This run uses the ASAP7 PDK with modified .lib files. The gates' delay, capacitance and power values were changed, so the results differ from those of the original ASAP7. The other PDK files (.lef, .gds, wire RC) are unchanged.

[src/rtl/div_ctrl_pkg.sv]
// Shared definitions for the EX-stage divide controller.
//   state_t         : 2-bit controller state encoding
//   DRAIN_CYC_DEF   : default number of cycles div_abandon is held after a flush
//   BUSY_SAT        : saturation value of the busy-cycle counter
package div_ctrl_pkg;

   typedef enum logic [1:0] {
      ST_IDLE  = 2'd0,
      ST_BUSY  = 2'd1,
      ST_DONE  = 2'd2,
      ST_DRAIN = 2'd3
   } state_t;

   localparam int         DRAIN_CYC_DEF = 2;
   localparam logic [7:0] BUSY_SAT      = 8'hFF;

endpackage

[src/rtl/div_ctrl.sv]
// div_ctrl: EX-stage sequencer for a multi-cycle DIV/DIVU unit.
// Latches operands, holds the pipeline while the divider runs, presents
// {hi, lo} until EX advances, and drains the divider after a flush.
//
// Ports
//   clk, rst_n                 clock, async active-low reset
//   ex_div_req, ex_signed      divide valid in EX, 1 = signed
//   ex_opr1, ex_opr2           dividend, divisor
//   ex_advance, flush          EX hands off to MEM / EX killed
//   div_start, div_abandon     divider control
//   div_signed, div_opr1/2     latched operation to the divider
//   div_ready, div_res         divider done, {remainder, quotient}
//   stall_req                  pipeline hold (combinational)
//   res_valid, hi, lo          result: hi = remainder, lo = quotient
//   busy_cycles                saturating cycles spent in BUSY
//
// state    | meaning
// ---------+------------------------------------------------------
// ST_IDLE  | no divide in flight, waiting for ex_div_req
// ST_BUSY  | divider running, div_start held, operands stable
// ST_DONE  | result held on hi/lo with res_valid until EX advances
// ST_DRAIN | flushed; div_abandon held for DRAIN_CYC cycles
module div_ctrl
   import div_ctrl_pkg::*;
#(
   parameter int DRAIN_CYC = DRAIN_CYC_DEF
) (
   input  logic        clk,
   input  logic        rst_n,
   input  logic        ex_div_req,
   input  logic        ex_signed,
   input  logic [31:0] ex_opr1,
   input  logic [31:0] ex_opr2,
   input  logic        ex_advance,
   input  logic        flush,
   output logic        div_start,
   output logic        div_abandon,
   output logic        div_signed,
   output logic [31:0] div_opr1,
   output logic [31:0] div_opr2,
   input  logic        div_ready,
   input  logic [63:0] div_res,
   output logic        stall_req,
   output logic        res_valid,
   output logic [31:0] hi,
   output logic [31:0] lo,
   output logic [7:0]  busy_cycles
);

   state_t     state;
   logic [7:0] drain_cnt;

   // Released in DONE so EX can advance with the held result.
   assign stall_req = ex_div_req & (state != ST_DONE) & ~flush;

   always_ff @(posedge clk or negedge rst_n) begin
      if (!rst_n) begin
         state       <= ST_IDLE;
         div_start   <= 1'b0;
         div_abandon <= 1'b0;
         div_signed  <= 1'b0;
         div_opr1    <= '0;
         div_opr2    <= '0;
         res_valid   <= 1'b0;
         hi          <= '0;
         lo          <= '0;
         busy_cycles <= '0;
         drain_cnt   <= '0;
      end else begin
         case (state)
            ST_IDLE: begin
               if (ex_div_req && !flush) begin
                  div_opr1    <= ex_opr1;
                  div_opr2    <= ex_opr2;
                  div_signed  <= ex_signed;
                  div_start   <= 1'b1;
                  busy_cycles <= '0;
                  state       <= ST_BUSY;
               end
            end

            ST_BUSY: begin
               if (busy_cycles != BUSY_SAT)
                  busy_cycles <= busy_cycles + 8'd1;
               // Flush wins over a same-cycle div_ready; that result is dropped.
               if (flush) begin
                  div_start   <= 1'b0;
                  div_abandon <= 1'b1;
                  drain_cnt   <= 8'(DRAIN_CYC);
                  state       <= ST_DRAIN;
               end else if (div_ready) begin
                  hi        <= div_res[63:32];
                  lo        <= div_res[31:0];
                  div_start <= 1'b0;
                  res_valid <= 1'b1;
                  state     <= ST_DONE;
               end
            end

            ST_DONE: begin
               if (ex_advance || flush) begin
                  res_valid <= 1'b0;
                  state     <= ST_IDLE;
               end
            end

            ST_DRAIN: begin
               // Leaving on the count that would reach zero keeps div_abandon
               // high for exactly DRAIN_CYC cycles.
               if (drain_cnt <= 8'd1) begin
                  drain_cnt   <= '0;
                  div_abandon <= 1'b0;
                  state       <= ST_IDLE;
               end else begin
                  drain_cnt <= drain_cnt - 8'd1;
               end
            end

            default: state <= ST_IDLE;
         endcase
      end
   end

endmodule

[config.mk]
export PLATFORM = asap7
export DESIGN_NAME = div_ctrl
export DESIGN_NICKNAME = d
export VERILOG_FILES = /design/src/rtl/div_ctrl_pkg.sv /design/src/rtl/div_ctrl.sv
export SDC_FILE = /design/constraint.sdc
export NUM_CORES = 1
export LEC_CHECK = 0
export BUFFER_PORTS_ARGS = -buffer_cell BUFx2_ASAP7_75t_R
export CAP_MARGIN = 25
export CORE_ASPECT_RATIO = 0.9
export CORE_MARGIN = 1
export CORE_UTILIZATION = 53
export CORNER = WC
export DETAILED_ROUTE_END_ITERATION = 12
export PLACE_DENSITY = 0.86
export SYNTH_ARGS = -nofsm -noshare
export SYNTH_HDL_FRONTEND = slang
export SYNTH_SLANG_ARGS = --single-unit
export WC_NLDM_LIB_FILES = /design/modified/asap7sc7p5t_AO_RVT_SS_nldm_211120.lib /design/modified/asap7sc7p5t_INVBUF_RVT_SS_nldm_220122.lib /design/modified/asap7sc7p5t_OA_RVT_SS_nldm_211120.lib /design/modified/asap7sc7p5t_SIMPLE_RVT_SS_nldm_211120.lib /design/modified/asap7sc7p5t_SEQ_RVT_SS_nldm_220123.lib
[constraint.sdc]
# times in ps, capacitances in fF
create_clock -name clk -period 745 [get_ports clk]
set_input_delay 111.75 -clock clk [delete_from_list [all_inputs] [get_ports clk]]
set_output_delay 111.75 -clock clk [all_outputs]
set_load 1 [all_outputs]
[asap7_excerpts/config.mk]
# Some lines of asap7/config.mk
# The design's config.mk overrides what is set with ?=.
export DONT_USE_CELLS          = *x1p*_ASAP7* *xp*_ASAP7*
export DONT_USE_CELLS          += SDF* ICG*
export MIN_ROUTING_LAYER       ?= M2
export MIN_CLK_ROUTING_LAYER   ?= M4
export MAX_ROUTING_LAYER       ?= M7
[asap7_excerpts/tech.lef]
# Some lines of asap7/lef/asap7_tech_1x_201209.lef
LAYER M2
  TYPE ROUTING ;
  DIRECTION HORIZONTAL ;
  WIDTH 0.018 ;
  PITCH 0.045 0.036 ;
END M2
LAYER M3
  TYPE ROUTING ;
  DIRECTION VERTICAL ;
  PITCH 0.036 ;
  WIDTH 0.018 ;
END M3
LAYER M4
  TYPE ROUTING ;
  DIRECTION HORIZONTAL ;
  PITCH 0.048 ;
  WIDTH 0.024 ;
END M4
LAYER M5
  TYPE ROUTING ;
  DIRECTION VERTICAL ;
  PITCH 0.048 ;
  WIDTH 0.024 ;
END M5
LAYER M6
  TYPE ROUTING ;
  DIRECTION HORIZONTAL ;
  PITCH 0.064 ;
  WIDTH 0.032 ;
END M6
LAYER M7
  TYPE ROUTING ;
  DIRECTION VERTICAL ;
  PITCH 0.064 ;
  WIDTH 0.032 ;
  TYPE ROUTING ;
  DIRECTION VERTICAL ;
END M7
# Some lines of asap7/lef/asap7sc7p5t_28_R_1x_220121a.lef
SITE asap7sc7p5t
  CLASS CORE ;
  SIZE 0.054 BY 0.270 ;
END asap7sc7p5t
[asap7_excerpts/setRC.tcl]
# Some lines of asap7/setRC.tcl
# Resistance in kohm and capacitance in fF, per um of wire. Final timing uses extracted values instead.
set_layer_rc -layer M2 -resistance 4.62311E-02 -capacitance 1.84542E-01
set_layer_rc -layer M3 -resistance 3.63251E-02 -capacitance 1.53955E-01
set_layer_rc -layer M4 -resistance 2.03083E-02 -capacitance 1.89434E-01
set_layer_rc -layer M5 -resistance 1.93005E-02 -capacitance 1.71593E-01
set_layer_rc -layer M6 -resistance 1.18619E-02 -capacitance 1.76146E-01
set_layer_rc -layer M7 -resistance 1.25311E-02 -capacitance 1.47030E-01
set_wire_rc -signal -resistance 3.23151E-02 -capacitance 1.73323E-01
set_wire_rc -clock -resistance 5.13971E-02 -capacitance 1.44549E-01
[asap7_excerpts/modified/cells.lib]
/* modified .lib (not the original values) */
/* An excerpt, not the whole library; the values are the modified ones that the flow read. It holds,
   for a selection of cell families, the type with the most instances after synthesis (run 1). Some
   cells of the worst setup path after layout (run 1) are included. Delay tables are given for some
   arcs of that path, cut to the rows and columns near its slews and loads. Of an arc's conditions,
   only those that set its delay on the path are kept. The other tables are samples, cut to their
   first index points. All files have the units and conditions of the first. Other cells, attributes
   and tables are omitted. */
/* /design/modified/asap7sc7p5t_AO_RVT_SS_nldm_211120.lib (modified) */
library (asap7sc7p5t_AO_RVT_SS_nldm_211120) {
  delay_model : table_lookup;
  capacitive_load_unit (1,ff);
  leakage_power_unit : "1pW";
  time_unit : "1ps";
  voltage_unit : "1V";
  nom_voltage : 0.63;
  lu_table_template (delay_template_7x7_x1) {
    variable_1 : input_net_transition;
    variable_2 : total_output_net_capacitance;
  }
  power_lut_template (power_template_7x7_x1) {
    variable_1 : input_transition_time;
    variable_2 : total_output_net_capacitance;
  }
  cell (AO21x1_ASAP7_75t_R) {
    area : 0.08748;
    leakage_power () {
      value : 2058.29;
    }
    pin (Y) {
      direction : output;
      function : "(A1 * A2) + (B)";
      max_capacitance : 46.08;
      timing () {
        related_pin : "B";
        timing_sense : positive_unate;
        timing_type : combinational;
        when : "(!A1 * A2)";
        cell_fall (delay_template_7x7_x1) {
          index_1 ("40, 80");
          index_2 ("0.72, 1.44");
          values ( \
            "52.6778, 58.8431", \
            "61.7123, 68.3244" \
          );
        }
      }
      internal_power () {
        related_pin : "B";
        when : "(!A1 * !A2)";
        rise_power (power_template_7x7_x1) {
          index_1 ("5, 10");
          index_2 ("0.72, 1.44");
          values ( \
            "0.0974295, 0.100626", \
            "0.0946073, 0.0979271" \
          );
        }
      }
    }
    pin (A1) {
      direction : input;
      capacitance : 0.41675;
    }
    pin (A2) {
      direction : input;
      capacitance : 0.427884;
    }
    pin (B) {
      direction : input;
      capacitance : 0.428604;
    }
  }
}
/* /design/modified/asap7sc7p5t_INVBUF_RVT_SS_nldm_220122.lib (modified) */
library (asap7sc7p5t_INVBUF_RVT_SS_nldm_211120) {
  lu_table_template (delay_template_7x7_x1) {
    variable_1 : input_net_transition;
    variable_2 : total_output_net_capacitance;
  }
  cell (BUFx2_ASAP7_75t_R) {
    area : 0.0729;
    leakage_power () {
      value : 4111.26;
    }
    pin (Y) {
      direction : output;
      function : "A";
      max_capacitance : 92.16;
    }
    pin (A) {
      direction : input;
      capacitance : 0.39507;
    }
  }
  cell (BUFx6f_ASAP7_75t_R) {
    area : 0.1458;
    pin (Y) {
      direction : output;
      function : "A";
      max_capacitance : 184.32;
      timing () {
        related_pin : "A";
        timing_sense : positive_unate;
        timing_type : combinational;
        cell_rise (delay_template_7x7_x1) {
          index_1 ("80, 160, 320");
          index_2 ("11.52, 23.04, 46.08, 92.16");
          values ( \
            "86.5028, 107.403, 148.433, 229.807", \
            "108.833, 129.799, 170.745, 252.057", \
            "139.338, 160.56, 201.176, 282.38" \
          );
        }
      }
    }
    pin (A) {
      direction : input;
      capacitance : 0.873007;
    }
  }
  cell (INVx1_ASAP7_75t_R) {
    area : 0.04374;
    leakage_power () {
      value : 919.305;
    }
    pin (Y) {
      direction : output;
      function : "!A";
      max_capacitance : 46.08;
    }
    pin (A) {
      direction : input;
      capacitance : 0.486163;
    }
  }
  cell (INVx2_ASAP7_75t_R) {
    area : 0.05832;
    pin (Y) {
      direction : output;
      function : "!A";
      max_capacitance : 92.16;
      timing () {
        related_pin : "A";
        timing_sense : negative_unate;
        timing_type : combinational;
        cell_rise (delay_template_7x7_x1) {
          index_1 ("20, 40, 80, 160");
          index_2 ("2.88, 5.76, 11.52");
          values ( \
            "32.7669, 48.4501, 79.4721", \
            "44.0125, 61.118, 92.1075", \
            "58.8979, 82.9844, 118.192", \
            "77.9411, 111.463, 161.07" \
          );
        }
      }
    }
    pin (A) {
      direction : input;
      capacitance : 0.931862;
    }
  }
}
/* /design/modified/asap7sc7p5t_OA_RVT_SS_nldm_211120.lib (modified) */
library (asap7sc7p5t_OA_RVT_SS_nldm_211120) {
  lu_table_template (delay_template_7x7_x1) {
    variable_1 : input_net_transition;
    variable_2 : total_output_net_capacitance;
  }
  cell (OA21x2_ASAP7_75t_R) {
    area : 0.10206;
    leakage_power () {
      value : 5490.5;
    }
    pin (Y) {
      direction : output;
      function : "(A1 * B) + (A2 * B)";
      max_capacitance : 92.16;
      timing () {
        related_pin : "A1";
        timing_sense : positive_unate;
        timing_type : combinational;
        cell_rise (delay_template_7x7_x1) {
          index_1 ("5, 10, 20");
          index_2 ("1.44, 2.88, 5.76");
          values ( \
            "36.8407, 43.9194, 56.2745", \
            "38.7086, 45.7971, 58.1562", \
            "42.9205, 49.9751, 62.3436" \
          );
        }
      }
    }
    pin (A1) {
      direction : input;
      capacitance : 0.528395;
    }
    pin (A2) {
      direction : input;
      capacitance : 0.559212;
    }
    pin (B) {
      direction : input;
      capacitance : 0.547556;
    }
  }
}
/* /design/modified/asap7sc7p5t_SIMPLE_RVT_SS_nldm_211120.lib (modified) */
library (asap7sc7p5t_SIMPLE_RVT_SS_nldm_211120) {
  lu_table_template (delay_template_7x7_x1) {
    variable_1 : input_net_transition;
    variable_2 : total_output_net_capacitance;
  }
  power_lut_template (power_template_7x7_x1) {
    variable_1 : input_transition_time;
    variable_2 : total_output_net_capacitance;
  }
  cell (AND2x2_ASAP7_75t_R) {
    area : 0.08748;
    leakage_power () {
      value : 4968.61;
    }
    pin (Y) {
      direction : output;
      function : "(A * B)";
      max_capacitance : 92.16;
    }
    pin (A) {
      direction : input;
      capacitance : 0.451971;
    }
    pin (B) {
      direction : input;
      capacitance : 0.495292;
    }
  }
  cell (AND4x2_ASAP7_75t_R) {
    area : 0.11664;
    pin (Y) {
      direction : output;
      function : "(A * B * C * D)";
      max_capacitance : 92.16;
      timing () {
        related_pin : "B";
        timing_sense : positive_unate;
        timing_type : combinational;
        cell_rise (delay_template_7x7_x1) {
          index_1 ("40, 80, 160");
          index_2 ("5.76, 11.52, 23.04, 46.08");
          values ( \
            "148.481, 187.843, 260.516, 402.269", \
            "166.48, 205.955, 278.333, 420.148", \
            "195.571, 235.904, 309.344, 451.06" \
          );
        }
      }
    }
    pin (A) {
      direction : input;
      capacitance : 0.557437;
    }
    pin (B) {
      direction : input;
      capacitance : 0.515246;
    }
    pin (C) {
      direction : input;
      capacitance : 0.511581;
    }
    pin (D) {
      direction : input;
      capacitance : 0.529431;
    }
  }
  cell (NAND2x1_ASAP7_75t_R) {
    area : 0.08748;
    leakage_power () {
      value : 2335.57;
    }
    pin (Y) {
      direction : output;
      function : "(!A) + (!B)";
      max_capacitance : 46.08;
      timing () {
        related_pin : "A";
        timing_sense : negative_unate;
        timing_type : combinational;
        cell_rise (delay_template_7x7_x1) {
          index_1 ("5, 10");
          index_2 ("0.72, 1.44");
          values ( \
            "17.0587, 22.4678", \
            "18.9325, 24.388" \
          );
        }
      }
    }
    pin (A) {
      direction : input;
      capacitance : 1.05438;
    }
    pin (B) {
      direction : input;
      capacitance : 1.05387;
    }
  }
  cell (NOR2x1_ASAP7_75t_R) {
    area : 0.08748;
    leakage_power () {
      value : 2245.2;
    }
    pin (Y) {
      direction : output;
      function : "(!A * !B)";
      max_capacitance : 46.08;
      timing () {
        related_pin : "B";
        timing_sense : negative_unate;
        timing_type : combinational;
        cell_fall (delay_template_7x7_x1) {
          index_1 ("80, 160, 320");
          index_2 ("0.72, 1.44, 2.88");
          values ( \
            "46.0249, 58.1142, 76.5184", \
            "63.4239, 79.9138, 105.849", \
            "88.6799, 111.053, 146.899" \
          );
        }
      }
      internal_power () {
        related_pin : "B";
        rise_power (power_template_7x7_x1) {
          index_1 ("5, 10");
          index_2 ("0.72, 1.44");
          values ( \
            "0.125344, 0.127168", \
            "0.121983, 0.124172" \
          );
        }
      }
    }
    pin (A) {
      direction : input;
      capacitance : 0.73336;
    }
    pin (B) {
      direction : input;
      capacitance : 0.74541;
    }
  }
  cell (OR2x2_ASAP7_75t_R) {
    area : 0.08748;
    leakage_power () {
      value : 4124.69;
    }
    pin (Y) {
      direction : output;
      function : "(A) + (B)";
      max_capacitance : 92.16;
      timing () {
        related_pin : "A";
        timing_sense : positive_unate;
        timing_type : combinational;
        cell_rise (delay_template_7x7_x1) {
          index_1 ("5, 10, 20");
          index_2 ("1.44, 2.88");
          values ( \
            "32.6008, 39.2321", \
            "34.9541, 41.5792", \
            "39.4133, 46.0212" \
          );
        }
      }
    }
    pin (A) {
      direction : input;
      capacitance : 0.439922;
    }
    pin (B) {
      direction : input;
      capacitance : 0.452744;
    }
  }
  cell (TIEHIx1_ASAP7_75t_R) {
    area : 0.04374;
    leakage_power () {
      value : 2.31347;
    }
    pin (H) {
      direction : output;
      function : "1";
    }
  }
  cell (XNOR2x2_ASAP7_75t_R) {
    area : 0.16038;
    leakage_power () {
      value : 3771.95;
    }
    pin (Y) {
      direction : output;
      function : "(A * B) + (!A * !B)";
      max_capacitance : 92.16;
      timing () {
        related_pin : "A";
        timing_sense : positive_unate;
        timing_type : combinational;
        when : "B";
        cell_rise (delay_template_7x7_x1) {
          index_1 ("5, 10");
          index_2 ("1.44, 2.88");
          values ( \
            "34.1595, 40.4636", \
            "35.5771, 41.8835" \
          );
        }
      }
    }
    pin (A) {
      direction : input;
      capacitance : 0.857081;
    }
    pin (B) {
      direction : input;
      capacitance : 0.815851;
    }
  }
}
/* /design/modified/asap7sc7p5t_SEQ_RVT_SS_nldm_220123.lib (modified) */
library (asap7sc7p5t_SEQ_RVT_SS_nldm_220123) {
  lu_table_template (delay_template_7x7) {
    variable_1 : input_net_transition;
    variable_2 : total_output_net_capacitance;
  }
  power_lut_template (passive_power_template_7x1) {
    variable_1 : input_transition_time;
  }
  cell (DFFASRHQNx1_ASAP7_75t_R) {
    area : 0.37908;
    leakage_power () {
      value : 5526.06;
    }
    pin (QN) {
      direction : output;
      function : "IQN";
      max_capacitance : 46.08;
      timing () {
        related_pin : "CLK";
        timing_sense : non_unate;
        timing_type : rising_edge;
        cell_fall (delay_template_7x7) {
          index_1 ("20, 40, 80");
          index_2 ("1.44, 2.88, 5.76");
          values ( \
            "99.9912, 114.905, 136.477", \
            "107.241, 122.164, 143.722", \
            "118.845, 133.77, 155.35" \
          );
        }
      }
    }
    pin (CLK) {
      direction : input;
      capacitance : 0.442662;
      internal_power () {
        when : "(!D * !RESETN * !SETN * !QN)";
        rise_power (passive_power_template_7x1) {
          index_1 ("5, 10, 20");
          values ( \
            "0.161324, 0.160129, 0.158237" \
          );
        }
      }
    }
    pin (D) {
      direction : input;
      capacitance : 0.538367;
    }
    pin (RESETN) {
      direction : input;
      capacitance : 0.718106;
    }
    pin (SETN) {
      direction : input;
      capacitance : 1.04694;
    }
    ff (IQN,IQNN) {
      clear : "!SETN";
      clocked_on : "CLK";
      next_state : "!D";
      preset : "!RESETN";
    }
  }
}
# results with the modified .lib
-- The excerpt's cells in the synthesized netlist (run 1)
- instances and area (cell type ; number ; total area (um2)):
    DFFASRHQNx1 ; 150 ; 56.862
    INVx1 ; 150 ; 6.561
    AO21x1 ; 144 ; 12.597
    NOR2x1 ; 136 ; 11.897
    BUFx2 ; 66 ; 4.811
    BUFx6f ; 52 ; 7.582
    OA21x2 ; 7 ; 0.714
    NAND2x1 ; 7 ; 0.612
    XNOR2x2 ; 6 ; 0.962
    AND2x2 ; 5 ; 0.437
    OR2x2 ; 4 ; 0.350
    AND4x2 ; 1 ; 0.117
    INVx2 ; 1 ; 0.058
    TIEHIx1 ; 1 ; 0.044
    other types (21) ; 94 ; 11.620
    total ; 824 ; 115.226

-- Worst setup path after layout (run 1), arc by arc
Loads are pin plus wire capacitance. Wire resistance can move a delay away from a plain table lookup.
- path kind: register to register
- clock arrival at the launching flip-flop: 200.3 ps
- arc by arc (cell type ; timing arc ; transitions ; input wire delay (ps) ; input transition (ps) ; load capacitance (fF) ; arc delay (ps)):
    DFFASRHQNx1 ; CLK to QN ; rise to fall ; 0.0 ; 42.3 ; 1.88 ; 112.4
    INVx2 ; A to Y ; fall to rise ; 0.1 ; 52.8 ; 6.28 ; 70.8
    AND4x2 ; B to Y ; rise to rise ; 0.6 ; 94.5 ; 11.99 ; 213.0
    BUFx6f ; A to Y ; rise to rise ; 4.3 ; 197.6 ; 33.00 ; 147.0
    NOR2x1 ; B to Y ; rise to fall ; 16.0 ; 161.9 ; 0.85 ; 66.7
    AO21x1 ; B to Y ; fall to fall ; 0.1 ; 68.1 ; 0.81 ; 59.8
- arrival: 891.1 ps
- data required time: 935.6 ps
- slack: 44.5 ps

# results with the modified .lib
==> results of run 1 <==
[per-layer routing]
metal	global-route usage [%]	vias up
M7	0	-
M6	0	0
M5	5.31	0
M4	3.23	216
M3	22.0	680
M2	20.4	4519
M1	-	3249
[cell families (layout without fill, tap and decap cells)]
logic type | count (synthesis) | after routing | share of synthesized area [%]
AND/OR/NAND/NOR | 169 | 169 | 13.1
buffers and inverters | 327 | 705 | 22.6
flip-flops | 150 | 150 | 49.3
other | 1 | 150 | 0.0380
XOR/XNOR | 6 | 6 | 0.835
AO/OA/AOI/OAI | 171 | 171 | 14.0
[layout make-up]
cell class                      count  area share (%)
Tap cell                          102            1.97
Multi-Input combinational cell    346            21.4
Tie cell                          150            4.35
Clock inverter                     13            1.65
Inverter                          152            4.46
Sequential cell                   150            37.7
Timing Repair Buffer              521            26.0
Clock buffer                       19            2.45
[tightest hold or removal path: stages]
cell    delay, ps
BUFx2          39
BUFx2          48
AO21x1         44
[where the power goes]
part	internal (mW)	total (mW)	leakage, nW	switching, mW
Combinational	0.261	0.442	1890	0.180
Clock	0.116	0.195	203	0.0796
Sequential	0.238	0.302	481	0.0640
Total	0.614	0.939	2570	0.323
[synthesized netlist by cell type, drive strengths merged]
cell type | instances | area share, %
OA21 | 7 | 0.62
AND3 | 5 | 0.38
XNOR2 | 6 | 0.84
DFFASRHQN | 150 | 49
OAI22 | 6 | 0.76
AOI221 | 1 | 0.18
INV | 152 | 5.8
OR3 | 4 | 0.30
OA22 | 3 | 0.38
AOI22 | 1 | 0.13
TIEHI | 1 | 0.038
OA211 | 1 | 0.10
AO221 | 1 | 0.13
OR4 | 3 | 0.27
NOR2 | 136 | 10
BUF | 175 | 17
AO32 | 2 | 0.20
OAI21 | 2 | 0.20
AND5 | 1 | 0.25
AND4 | 3 | 0.28
AND2 | 6 | 0.51
NAND2 | 7 | 0.53
OR2 | 4 | 0.30
AO22 | 1 | 0.11
AO21 | 144 | 11
AO31 | 1 | 0.20
AOI21 | 1 | 0.10
[cell usage in the layout, fill, tap and decap left out, types with 4 or more instances in the layout]
cell type and instances:
INVx1 150, TIEHIx1 150, INVx5 4, CKINVDCx8 4
BUFx10 17, AND2x2 5, OR2x2 4, AO21x1 144
INVx6 4, OAI22x1 6, OR3x1 4, BUFx2 504
NAND2x1 7, BUFx6f 16, XNOR2x2 6, DFFASRHQNx1 150
NOR2x1 136, OA21x2 7, AND3x1 5
[metrics by stage]
stage	worst slack (ps)	utilization, %	instance area [sq um]	power, mW
2_1_floorplan	150	-	122	0.753
5_1_grt	20.4	70.7	151	0.974
3_3_place_gp	73.8	59.9	128	0.708
3_5_place_dp	59.6	59.9	128	0.717
6_report	44.5	70.7	151	0.939
4_1_cts	55.3	67.5	144	0.924
[what timing repair did]
item	CTS	global route
setup buffers	0	0
hold buffers	137	94
endpoints found under the hold margin	180	94
[worst paths after layout]
check,start,to,slack [ps]
setup / recovery,state[0]$_DFFE_PN0P_,lo[30]$_DFFE_PN0P_,45
hold / removal,ex_opr2[11],div_opr2[11]$_DFFE_PN0P_,14
setup reg to reg,state[0]$_DFFE_PN0P_,lo[30]$_DFFE_PN0P_,45
hold reg to reg,busy_cycles[2]$_DFFE_PN0P_,busy_cycles[2]$_DFFE_PN0P_,103
max in group asynchronous,rst_n,hi[16]$_DFFE_PN0P_,608
min in group asynchronous,rst_n,hi[8]$_DFFE_PN0P_,42
[flip-flops by register name, indices dropped and copies added, names as in the netlist]
name / flops
hi: 32
div_start: 1
div_abandon: 1
busy_cycles: 8
div_signed: 1
lo: 32
res_valid: 1
drain_cnt: 8
div_opr1: 32
div_opr2: 32
state: 2
==> metrics.md, run 1 <==
| Metric | Value |
|---|---|
| Status | finished clean |
| Endpoint class of the critical path | register |
| WP buf/inv | 2 |
| Cells along the critical path | INVx2 > AND4x2 > BUFx6f > NOR2x1 > AO21x1 |
| Worst clock skew | 13.3 ps |
| CP arrival | 891 ps |
| Inserted Clock Buffers | 17 |
| Area grow syn2layout | 30.9% |
| Unrepaired setup endpoints after global routing | no |
| Req. time, crit path | 936 ps |
| CTS Sinks | 150 |
| Final hold vios | 0 |
| Post-Syn Instances | 824 |
| CP peak stage delay | 213 ps |
| First-pass GRT wire length | 3.80 mm |
| Worst path top cell family by delay | simple AND/OR/NAND/NOR gates |
| PD cells | 6230 nW/um^2 |
| VDD IR max | 3.46 mV |
| Final period utilization | 94.0% |
| Max cap viols | 0 |
| Die area | 280 sq um |
| Largest net degree at the start of global routing | 55 |
| Seq/Total Area, Yosys | 49.3% |
| Leak | 2570 nW |
| Slew Viols, Final | 0 |
| Starting density of the core | 54.0% |
| Final setup fails | 0 |
| Core Region | 213 sq um |
| Via-to-Cell Ratio | 5.96 |
| Rel. slew slack | 26.4% |
| Worst-Skew Late Latency | 200 ps |
| DR WL M4 | 269 um |
| I/O pin cnt | 276 |
| Die Ht | 16.0 um |
| WHS Path Cells | 3 |
| Clock Root Buffer | BUFx4 |
| DRT M2 WL | 755 um |
| Fillers | 890 |
| WL/cell | 1.83 um |
| Hpwl dp | 1.69 mm |
| Htree depth | 4 |
| DR pass1 iterations | 4 |
| Tightest Hold Check Type | primary input to register |
| Crit-path max FO | 48 |
| Top Metal Used | M5 |
| GRT overflow | 0 |
| Gr usage total | 10.4% |
| WL final | 2.66 mm |
| Post-Syn Area | 115 sq um |
| Peak Freq | 1430 MHz |
| FF+latch area | 56.9 sq um |
| Seq cells post-synth | 150 |
| Routability congestion estimate | 0.573 |
| Clk buf depth | 2 |
| Multi-input logic area | 32.3 sq um |
| Vias in the first global route | 7818 |
| Die X-Extent | 17.5 um |
| DRC | 0 |
| M3 Routed Length | 1.42 mm |
| Crit path time final | 700 ps |
| Number of buffers added on ports | 275 |
| Layout cell share with drive strength beyond 1 | 43.3% |
| Netlist cell types | 35 |
| Post-Layout Cell Count | 1453 |
| CP startpoint kind | register |
| Std-Cell Rows | 51 |
| Remaining antenna violation count after routing | 0 |
| CTS tree | built |
| Placed cells | 1190 |
| Hold_ws | 13.5 ps |
| CP max stage cell | AND4x2 |
| ANT cells | 0 |
| Yosys warning total | 1 |
| Via count | 8664 |
| Stages on the worst setup path | 5 |
| Reg2reg path depth | 5 |
| Worst-Margin Slew | 235 ps |
| Setup TNS | 0 ps |
| Kind of critical path | register to register |
| DRT iter0 DRCs | 247 |
| Register clock-pin slew on the reported worst setup and hold paths | 42 ps |
| Avg Cell Area, Syn | 0.140 sq um |
| Final Net Count | 1473 |
No activity file was read; power rests on OpenSTA's default activity.
==> inputs of run 2 (changes only) <==
- clock period: 745 -> 660 ps (I/O delays scaled with it)
# results with the modified .lib
==> run 2 against run 1 <==
Clock-buffer cell count unchanged. Combinational power up 14%. Design area up 1.6%. Global-route usage up 1.3 points. Register-to-register slack better by 13 ps. Clock skew down 0.25 ps. Via count up 0.54%. Power up 13%. Routed wire length up 2.6%. Sequential share of layout area down 0.58 points. Critical path depth down 1. Clock power up 9%. Largest power group unchanged.
==> metrics.md, run 2 (synthesized netlist as in run 1, its figures left out) <==
| Metric | Value |
|---|---|
| Status | finished clean |
| Commonest non-fill, non-tap cell in the layout | BUFx2 |
| Worst-Margin Slew | 205 ps |
| Std-Cell Rows | 51 |
| Crit path time final | 614 ps |
| Cells along the critical path | INVx2 > BUFx6f > OA21x2 > BUFx2 |
| Clk buf depth | 2 |
| Final worst slack | 46.0 ps |
| VDD IR max | 3.38 mV |
| Crit-path max FO | 8 |
| Number of buffers added on ports | 275 |
| Die area | 280 sq um |
| CP max stage cell | DFFASRHQNx1 |
| Via-to-Cell Ratio | 5.85 |
| DR pass1 iterations | 4 |
| GRT overflow | 0 |
| Most frequent cells in the layout | 536 x BUFx2, 150 x INVx1, 150 x DFFASRHQNx1, 150 x TIEHIx1, 144 x AO21x1 |
| Clock Root Buffer | BUFx4 |
| DRC | 0 |
| Post-CTS Setup Bufs | 0 |
| Dpl ws | 70.0 ps |
| CP startpoint kind | register |
| Worst-Skew Late Latency | 201 ps |
| Vias in the first global route | 8754 |
| Routability congestion estimate | 0.585 |
| Hpwl dp | 1.73 mm |
| Htree depth | 4 |
| Leak | 2660 nW |
| Remaining antenna violation count after routing | 0 |
| Req. time, crit path | 561 ps |
| DRT M2 WL | 762 um |
| Worst path top cell family by delay | buffers and inverters |
| PD cells | 6910 nW/um^2 |
| DRT iter0 DRCs | 227 |
| Die X-Extent | 17.5 um |
| CP arrival | 515 ps |
| DR WL M4 | 266 um |
| Core Region | 213 sq um |
| Final Net Count | 1509 |
| Post-CTS Hold Buffers | 246 |
| Area grow syn2layout | 33.0% |
| Final setup fails | 0 |
| Largest net degree at the start of global routing | 49 |
| Starting density of the core | 54.0% |
| Die Ht | 16.0 um |
| WP buf/inv | 3 |
| Post-Layout Cell Count | 1489 |
| First-pass GRT wire length | 4.24 mm |
| Max cap viols | 0 |
| Inserted Clock Buffers | 17 |
| Rel. slew slack | 35.8% |
| WL/cell | 1.83 um |
| Slew Viols, Final | 0 |
| CP peak stage delay | 115 ps |
| ANT cells | 0 |
| Worst clock skew | 13.0 ps |
| Placed cells | 1194 |
| M3 Routed Length | 1.49 mm |
| WL final | 2.73 mm |
| Peak Freq | 1630 MHz |
| Layout cell share with drive strength beyond 1 | 44.8% |
| Tightest Hold Check Type | primary input to register |
| Setup TNS | 0 ps |
| Final period utilization | 93.0% |
| Unrepaired setup endpoints after global routing | no |
| CTS Sinks | 150 |
| Gr usage total | 11.7% |
| Kind of critical path | register to output pin |
| Via count | 8711 |
| Final hold vios | 0 |
| I/O pin cnt | 276 |
| Endpoint class of the critical path | output pin |
| Register clock-pin slew on the reported worst setup and hold paths | 41 ps |
| CTS tree | built |
[run 2: power by group]
group	switching (mW)	total, mW	internal (mW)
clock	0.0863	0.213	0.126
combinational	0.205	0.506	0.300
sequential	0.0719	0.340	0.268
total	0.363	1.06	0.694
[run 2: area by class of cell]
type	instances	area [sq um]
multi-input cells	346	32.3
well taps	102	2.97
repair buffers	557	42.2
clock buffers	19	3.60
flip-flops and latches	150	56.9
fillers	885	60.2
clock inverters	13	2.04
inverters	152	6.72
tie cells	150	6.56
[run 2: metal layers]
layer / GRT usage (%) / up-vias / part of all wire (%)
M1: - / 3321 / -
M2: 21.0 / 4509 / 28
M3: 26.2 / 656 / 55
M4: 3.75 / 225 / 9.7
M5: 5.76 / 0 / 7.6
M6: 0 / 0 / 0
M7: 0 / - / 0
[run 2: final timing paths]
check,from,end,slack [ps],cells past startpoint
max,state[0]$_DFFE_PN0P_,stall_req,46,4
max in group asynchronous,rst_n,hi[18]$_DFFE_PN0P_,506,4
min in group asynchronous,rst_n,busy_cycles[3]$_DFFE_PN0P_,48,4
min,ex_advance,res_valid$_DFFE_PN0P_,17,4
max reg2reg,state[0]$_DFFE_PN0P_,div_opr2[31]$_DFFE_PN0P_,58,6
min reg2reg,busy_cycles[5]$_DFFE_PN0P_,busy_cycles[5]$_DFFE_PN0P_,105,1
[run 2: through the flow]
step	power [mW]	hold WS [ps]	utilization (%)	area (sq um)
final	1.06	16.6	71.8	153
after global routing	1.10	6.96	71.8	153
after CTS	1.05	-51.4	71.2	152
after detailed placement	0.813	104	60.1	128
after global placement	0.803	101	60.1	128
after floorplan	0.849	69.3	-	122
[run 2: worst min-delay path, stage by stage]
cell and delay [ps]:
BUFx2 31, NOR2x1 28, OA21x2 48, OR2x2 41
